## config.mk

```make
export PLATFORM = asap7
export DESIGN_NAME = data_mem_ctrl
export DESIGN_NICKNAME = d
export VERILOG_FILES = /design/src/rtl/data_mem_ctrl.sv
export SDC_FILE = /design/constraint.sdc
export NUM_CORES = 2
export LEC_CHECK = 0
export ABC_CLOCK_PERIOD_IN_PS = 780
export BUFFER_PORTS_ARGS = -buffer_cell BUFx2_ASAP7_75t_R
export CORE_UTILIZATION = 50
export CORNER = TC
export CTS_BUF_LIST = BUFx16f_ASAP7_75t_R
export DETAILED_ROUTE_END_ITERATION = 8
export PLACE_DENSITY = 0.68
export RECOVER_POWER = 50
export SLEW_MARGIN = 20
export SYNTH_ARGS = -nofsm -noshare
export SYNTH_HDL_FRONTEND = slang
export SYNTH_SLANG_ARGS = --single-unit
export TNS_END_PERCENT = 1
```

## constraint.sdc

```tcl
# times in ps, capacitances in fF
create_clock -name clk -period 780 [get_ports clk]
set_input_delay 78 -clock clk [delete_from_list [all_inputs] [get_ports clk]]
set_output_delay 78 -clock clk [all_outputs]
set_load 2 [all_outputs]
```

## src/rtl/data_mem_ctrl.sv

```systemverilog
// Word-organised data memory behind a valid/ready request/response handshake.
// Optional misaligned-access trap: define DMEM_MISALIGN_TRAP_EN.
module data_mem_ctrl #(
  parameter int DEPTH    = 64,
  parameter int WAIT_CYC = 1
) (
  input  logic        clk,
  input  logic        rst_n,
  input  logic        req_valid,
  output logic        req_ready,
  input  logic        req_we,
  input  logic [1:0]  req_size,
  input  logic        req_signed,
  input  logic [31:0] req_addr,
  input  logic [31:0] req_wdata,
  output logic        rsp_valid,
  input  logic        rsp_ready,
  output logic [31:0] rsp_rdata,
  output logic        rsp_err
);
  localparam int AW = $clog2(DEPTH);
  localparam logic [3:0] WAIT_LD = (WAIT_CYC > 0) ? 4'(WAIT_CYC - 1) : 4'd0;

  typedef enum logic [1:0] {S_IDLE, S_WAIT, S_RESP} state_t;

  state_t      state_q, state_d;
  logic [3:0]  cnt_q, cnt_d;
  logic        we_q, we_d;
  logic [1:0]  size_q, size_d;
  logic        signed_q, signed_d;
  logic [31:0] addr_q, addr_d;
  logic [31:0] wdata_q, wdata_d;
  logic [31:0] rdata_q, rdata_d;
  logic        err_q, err_d;

  logic        acc_we;
  logic [1:0]  acc_size;
  logic        acc_signed;
  logic [31:0] acc_addr;
  logic [31:0] acc_wdata;
  logic        access;
  logic        fault;
  logic        mem_wr;
  logic [AW-1:0] idx;
  logic [31:0] cur_word;

  // Storage holds the XOR of the live word with its power-up image, so
  // zero-initialised cells read back as the required power-up contents.
  logic [31:0] mem_q [DEPTH];

  function automatic logic [31:0] init_word(input logic [AW-1:0] i);
    logic [31:0] iw;
    iw = 32'(i);
    return (iw <= 32'd10) ? (32'd10 - iw) : 32'd0;
  endfunction

  function automatic logic [31:0] merge_lanes(input logic [31:0] old_w,
                                              input logic [31:0] wd,
                                              input logic [1:0]  sz,
                                              input logic [1:0]  off);
    logic [31:0] w;
    w = old_w;
    case (sz)
      2'b00:   w[{off, 3'b000} +: 8]     = wd[7:0];
      2'b01:   w[{off[1], 4'b0000} +: 16] = wd[15:0];
      default: w = wd;
    endcase
    return w;
  endfunction

  function automatic logic [31:0] extract_load(input logic [31:0] w,
                                               input logic [1:0]  sz,
                                               input logic        sgn,
                                               input logic [1:0]  off);
    logic [7:0]  b;
    logic [15:0] h;
    logic [31:0] r;
    b = w[{off, 3'b000} +: 8];
    h = w[{off[1], 4'b0000} +: 16];
    case (sz)
      2'b00:   r = sgn ? {{24{b[7]}}, b} : {24'h0, b};
      2'b01:   r = sgn ? {{16{h[15]}}, h} : {16'h0, h};
      default: r = w;
    endcase
    return r;
  endfunction

  // With WAIT_CYC=0 the access happens on the accept edge, so use live inputs.
  always_comb begin
    if (state_q == S_IDLE) begin
      acc_we     = req_we;
      acc_size   = req_size;
      acc_signed = req_signed;
      acc_addr   = req_addr;
      acc_wdata  = req_wdata;
    end else begin
      acc_we     = we_q;
      acc_size   = size_q;
      acc_signed = signed_q;
      acc_addr   = addr_q;
      acc_wdata  = wdata_q;
    end
  end

  assign idx      = acc_addr[AW+1:2];
  assign cur_word = mem_q[idx] ^ init_word(idx);

  always_comb begin
    fault = (acc_addr[31:AW+2] != '0);
`ifdef DMEM_MISALIGN_TRAP_EN
    if (acc_size == 2'b01) begin
      fault = fault | acc_addr[0];
    end else if (acc_size[1]) begin
      fault = fault | (acc_addr[1:0] != 2'b00);
    end
`endif
  end

  always_comb begin
    state_d  = state_q;
    cnt_d    = cnt_q;
    we_d     = we_q;
    size_d   = size_q;
    signed_d = signed_q;
    addr_d   = addr_q;
    wdata_d  = wdata_q;
    rdata_d  = rdata_q;
    err_d    = err_q;
    access   = 1'b0;
    case (state_q)
      S_IDLE: begin
        if (req_valid) begin
          we_d     = req_we;
          size_d   = req_size;
          signed_d = req_signed;
          addr_d   = req_addr;
          wdata_d  = req_wdata;
          if (WAIT_CYC == 0) begin
            state_d = S_RESP;
            access  = 1'b1;
          end else begin
            state_d = S_WAIT;
            cnt_d   = WAIT_LD;
          end
        end
      end
      S_WAIT: begin
        if (cnt_q == 4'd0) begin
          state_d = S_RESP;
          access  = 1'b1;
        end else begin
          cnt_d = cnt_q - 4'd1;
        end
      end
      S_RESP: begin
        if (rsp_ready) begin
          state_d = S_IDLE;
        end
      end
      default: state_d = S_IDLE;
    endcase
    mem_wr = access & acc_we & ~fault;
    if (access) begin
      err_d   = fault;
      rdata_d = (fault | acc_we) ? 32'h0
                                 : extract_load(cur_word, acc_size, acc_signed, acc_addr[1:0]);
    end
  end

  always_ff @(posedge clk or negedge rst_n) begin
    if (!rst_n) begin
      state_q <= S_IDLE;
      cnt_q   <= 4'd0;
      rdata_q <= 32'h0;
      err_q   <= 1'b0;
    end else begin
      state_q <= state_d;
      cnt_q   <= cnt_d;
      rdata_q <= rdata_d;
      err_q   <= err_d;
    end
  end

  always_ff @(posedge clk) begin
    we_q     <= we_d;
    size_q   <= size_d;
    signed_q <= signed_d;
    addr_q   <= addr_d;
    wdata_q  <= wdata_d;
  end

  always_ff @(posedge clk) begin
    if (mem_wr) begin
      mem_q[idx] <= merge_lanes(cur_word, acc_wdata, acc_size, acc_addr[1:0]) ^ init_word(idx);
    end
  end

  assign req_ready = (state_q == S_IDLE);
  assign rsp_valid = (state_q == S_RESP);
  assign rsp_rdata = rdata_q;
  assign rsp_err   = err_q;
endmodule

```

* After elaboration in Yosys (flattened, before gate mapping)
Memories as Yosys holds them, arrays and structs flattened.
Cells that the tools add are included.
Widths: inputs -> output; s select.
** Cells by class
- Bitwise operators :: 6
- Muxes and demuxes :: 25
- Eq/ne operators :: 7
- Magnitude comparators :: 1
- Shifts and indexed selects :: 6
- Reduce and logical (&&, ||, !) cells :: 8
- $add $sub $neg :: 4
** Operators by type and width (count)
- $mux 32 :: 7
- $pmux 32 s2 :: 2
- $bwmux 32 :: 2
- $xor 32x32->32 :: 2
- $shift 16x7->32 const A :: 1
- $shift 8x7->32 const A :: 1
- $shiftx 16x7->32 :: 1
- $shiftx 32x6->16 :: 1
- $shiftx 32x6->8 :: 1
- $shiftx 8x7->32 :: 1
- $reduce_bool 24->1 :: 1
- $neg 5->7 :: 2
- $mux 2 :: 4
- $mux 4 :: 2
- $pmux 4 s2 :: 1
- $sub 4x6->7 const A :: 1
- $le 6x4->1 const B :: 1
- $mux 1 :: 6
- $ne 2x2->1 const B :: 3
- $pmux 2 s3 :: 1
- $reduce_and 3->1 :: 2
- $eq 2x1->1 const B :: 2
- $logic_not 2->1 :: 2
- $logic_not 4->1 :: 1
- other kinds (8) :: 9
** Word-level totals
- Bits in registers :: 107
- Bits of input ports :: 72
- RAM bits :: 2048
- Memories :: 1
- Output and inout port bits :: 35
- Logic and storage cells :: 67
** Memories
- mem_q :: words 64, width 32, rd ports 1, clocked after memory_dff 0, wr ports 1, RTL line 49 : logic [31:0] mem_q [DEPTH];

* Logic depth before layout (Yosys ltp)
- Depth after elaboration :: 9
- Depth in mapped cells :: 17
- Gate-level depth less buffers :: 11

* Worst setup path before layout
Ideal clock, no wire load.
- Path type :: register -> register
- Start point :: reg state_q[0]
- End point :: mem mem_q[12][8]
- Path buffers :: 5
- Setup slack :: 269.6 ps
- Data required time :: 762.0 ps
- Period minus slack after synthesis :: 510.4 ps
- Stages on the path, launching flop included :: 15
- Library setup time :: 18.0 ps
- Data arrival time :: 492.3 ps
- Path through :: DFFASRHQNx1 -> BUFx4f -> AND4x1 -> AOI21x1 -> BUFx4f -> BUFx3 -> BUFx3 -> OA211x2 -> AO32x1 -> OA211x2 -> AO22x2 -> AO21x1 -> OAI21x1 -> BUFx6f -> OA21x2
** On the way
- Cells in the longest elaborated chain, start to end :: 9
- Elaborated cells on any way between the ends :: 31
- Classes of those cells :: add/sub (3); order compare (1); eq/ne (2); shift (4); mux (12); bitwise (5); reduce/logical (3); memory (1)
** RTL lines
- start, declared :: RTL line 26 : state_t state_q, state_d;
- start signal, assigned :: RTL line 177 : state_q <= state_d;
- parallel branches: the longest is 9 deep, another holds $neg 5->7
- end, declared :: RTL line 49
Parallel ways; which one is timed is not known. The select of a mux whose other input is x is not followed.

* Worst setup path after layout
- Start point :: reg state_q[1]
- End point :: mem mem_q[48][4]
The elaborated chain is that of the path after synthesis.

==> flow_metrics.env <==
export IMPL_r2r_start="state_q[1]"
export IMPL_synthAdderAreaFrac_pct=0
export IMPL_dp_hpwl_um=26200
export IMPL_dpl_cell_area_um2=1450
export IMPL_cp_end_kind="flip-flop"
export IMPL_period_needed_ps=783
export IMPL_io_buffers=106
export IMPL_die_h_um=56.3
export IMPL_leakagePower_nw=1550
export IMPL_layout_nets=10800
export IMPL_critPathLaunchType="flip-flop"
export IMPL_pre_cts_slack_ps=65.4
export IMPL_clock_latency_ps=112
export IMPL_synth_distinct_cells=46
export IMPL_hold_path_class="primary input to asynchronous set/reset pin"
export IMPL_p_switching_mw=6.82
export IMPL_overflow=0
export IMPL_ys_seq_area_share_pct=42.9
export IMPL_final_core_util_pct=51.5
export IMPL_fin_crit_sh_pct=100
export IMPL_cts_tree="built"
export IMPL_status="complete, but fails checks"
export IMPL_grt_max_degree=132
export IMPL_r2r_end="mem_q[48][4]"
export IMPL_pwr_share_comb_pct=59.9
export IMPL_required_ps=870
export IMPL_regArea_um2=632
export IMPL_syn_instance_count=11200
export IMPL_grt_pass1_wl_um=61500
export IMPL_fin_cells=11400
export IMPL_power_density_nw_per_um2=9590
export IMPL_synth_area_um2=1470
export IMPL_reg2reg_depth=13
export IMPL_synth_async_reset_ratio_pct=1.81
export IMPL_dr_pass1_iters=4
export IMPL_yosys_top_cells_count="OA21x2 (2172), DFFHQNx1 (2116), NAND2x1 (2086), AO21x1 (1347), BUFx2 (1098)"
export IMPL_power_frac_seq_pct=23.4
export IMPL_p_clk_share_pct=16.7
export IMPL_die_w_um=56.3
export IMPL_finalSetupViolCount=25
export IMPL_wl_per_cell_um=3.86
export IMPL_cp_top_family="simple AND/OR/NAND/NOR gates"
export IMPL_vias=111000
export IMPL_rows=200
export IMPL_synth_top_area_share_pct=41.9
export IMPL_crit_arrival_ps=873
export IMPL_drt_initial_drc_count=3027
export IMPL_clock_fmax_mhz=1280
export IMPL_start_util_pct=50.3
export IMPL_synth_seq_cells=2155
export IMPL_h_tree_depth=3
export IMPL_synth_area_per_cell_um2=0.132
export IMPL_postRouteAntennaNets=0
export IMPL_multi_input_area_um2=748
export IMPL_drv_cap=0
export IMPL_setup_tns_ps=-45.4
export IMPL_clkTransAtPathRegs_ps=17
export IMPL_synth_top_area_cell="DFFHQNx1"
export IMPL_root_buffer="BUFx16f"
export IMPL_synth_compound_area_share_pct=31.3
export IMPL_critPathMaxStageDelay_ps=70
export IMPL_r2r_slack_ps=-3
export IMPL_grt_pass1_vias=93500
export IMPL_synthFlopType="DFFHQNx1"
export IMPL_fillers=14100
export IMPL_cp_common_cell="BUFx3"
export IMPL_synthXorXnorAreaFrac_pct=0.0435
export IMPL_layout_drive_gt1_share_pct=35.9
export IMPL_wirelength_um=43900
export IMPL_yosysMostFrequentCell="OA21x2"
export IMPL_synth_warnings=1
export IMPL_stdcell_area_um2=1510
export IMPL_p_int_mw=7.66
export IMPL_worst_path_buf_inv=4
export IMPL_rsz0062_at_grt="no"
export IMPL_final_hold_violation_count=0
export IMPL_cts_buffer_depth=3
export IMPL_power_switching_fraction_pct=47.1
export IMPL_violations="max-slew violations, negative setup slack"
export IMPL_route_detailed_drc=0
export IMPL_worstMarginPinSlew_ps=343
export IMPL_slowest_stage="DFFASRHQNx1"
export IMPL_gp_congestion=0.628
export IMPL_synth_comb_area_leader="compound AO/OA/AOI/OAI gates"
export IMPL_core_area_um2=2930
export IMPL_ios=107
export IMPL_setup_ws_ps=-3.31
export IMPL_path_cells="NAND2x2 -> INVx2 -> BUFx3 -> NOR2x1 -> AO21x1 -> BUFx3 -> NOR2x1 -> AND2x2 -> AOI21x1 -> AND2x2 -> AO21x1 -> BUFx3 -> OA21x2"
export IMPL_cts_resized=0
export IMPL_viasPerCell=9.71
export IMPL_cts_made_buffers=115
export IMPL_worst_setup_path_type="flip-flop to flip-flop"
export IMPL_dp_cells=11000
export IMPL_yosys_area_share_simple_pct=19.4
export IMPL_slew_viol_final=68
export IMPL_holdWs_ps=21.9
export IMPL_power_mw=14.5
export IMPL_fin_skew_ps=19.3
export IMPL_synthTopCellsByArea="DFFHQNx1 (42%), OA21x2 (15%), NAND2x1 (12%), AO21x1 (8.0%), BUFx2 (5.4%)"
export IMPL_relSlewSlack_pct=-7.30
export IMPL_grt_util_all_layers_pct=15.9
export IMPL_cp_max_fo=58
export IMPL_dieArea_um2=3170
export IMPL_numClockSinks=2155
export IMPL_peakVddDrop_v=0.00891
export IMPL_antenna_cells=0
export IMPL_syn_to_final_growth_pct=2.35
[final cells by class]
cell class	count	area share, %
tie cells	39	0.113
clock inverters	86	0.454
repair buffers	616	3.86
well taps	602	1.16
multi-input cells	7701	49.6
clock buffers	131	2.79
flip-flops and latches	2155	41.9
inverters	68	0.198
[worst max-delay path by stage]
stage / from / endpoint / slack, ps / cells after the start
finish: state_q[1] / mem_q[48][4] / -3 / 13
CTS: state_q[0] / mem_q[53][2] / 54 / 13
global route: state_q[0] / mem_q[13][29] / 7 / 13
detailed placement: state_q[0] / mem_q[54][2] / 65 / 13
global placement: state_q[1] / mem_q[59][30] / 81 / 13
floorplan: state_q[0] / mem_q[12][8] / 270 / 14
[cell families (layout without fill, tap and decap cells)]
family	Yosys count	count (layout)
buffers and inverters	1293	901
and+or+nand+nor	3245	3245
other	1	39
AOI/OAI and AO/OA	4452	4452
xor gates and xnor gates	4	4
DFF	2155	2155
[per-layer routing]
| metal | part of all wire [%] | global-route usage (%) | vias up | wire length, µm |
|---|---|---|---|---|
| M7 | 0 | 0 | - | 0 |
| M1 | - | - | 37800 | - |
| M6 | 0.40 | 0.472 | 2 | 176 |
| M2 | 34 | 37.5 | 62400 | 15000 |
| M5 | 2.7 | 2.68 | 67 | 1190 |
| M3 | 46 | 31.4 | 9702 | 20400 |
| M4 | 16 | 5.93 | 796 | 7160 |
[sequential cells by signal, summed over array words and instances (netlist names)]
| signal | count |
|---|---|
| addr_q | 32 |
| cnt_q | 4 |
| mem_q | 2048 |
| rsp_err | 1 |
| rsp_rdata | 32 |
| signed_q | 1 |
| size_q | 2 |
| state_q | 2 |
| wdata_q | 32 |
| we_q | 1 |
[repair_timing]
item,CTS,global route
setup buffers,0,0
hold buffers,145,0
endpoints found under the hold margin,109,0
[power groups by stage]
stage          logic [mW]  clock network (mW)  registers, mW
2_1_floorplan        6.66                   0           3.50
3_3_place_gp         8.46                   0           3.50
3_5_place_dp         8.48                   0           3.50
4_1_cts              8.52                2.40           3.40
5_1_grt              8.83                2.49           3.39
6_report             8.67                2.41           3.39
[worst register-to-register path, stage by stage (launching register included)]
cell and delay (ps):
DFFASRHQNx1 70, NAND2x2 47, INVx2 55, BUFx3 74, NOR2x1 70, AO21x1 22
BUFx3 37, NOR2x1 53, AND2x2 61, AOI21x1 69, AND2x2 40, AO21x1 46
BUFx3 62, OA21x2 56
[placed cells by master (no fill, tap or decap), types with 60 or more instances in the layout]
cell      count
AND2x2       60
AND3x1      305
AO21x1     1335
AO221x1     157
AO32x1       63
BUFx16f     131
BUFx2       309
BUFx3       176
BUFx6f      115
DFFHQNx1   2116
INVx1        80
NAND2x1    2087
NOR2x1      120
OA211x2     446
OA21x2     2172
OA22x2       97
OR2x2       224
OR3x1       376
Power figures use the tool's default switching activity.
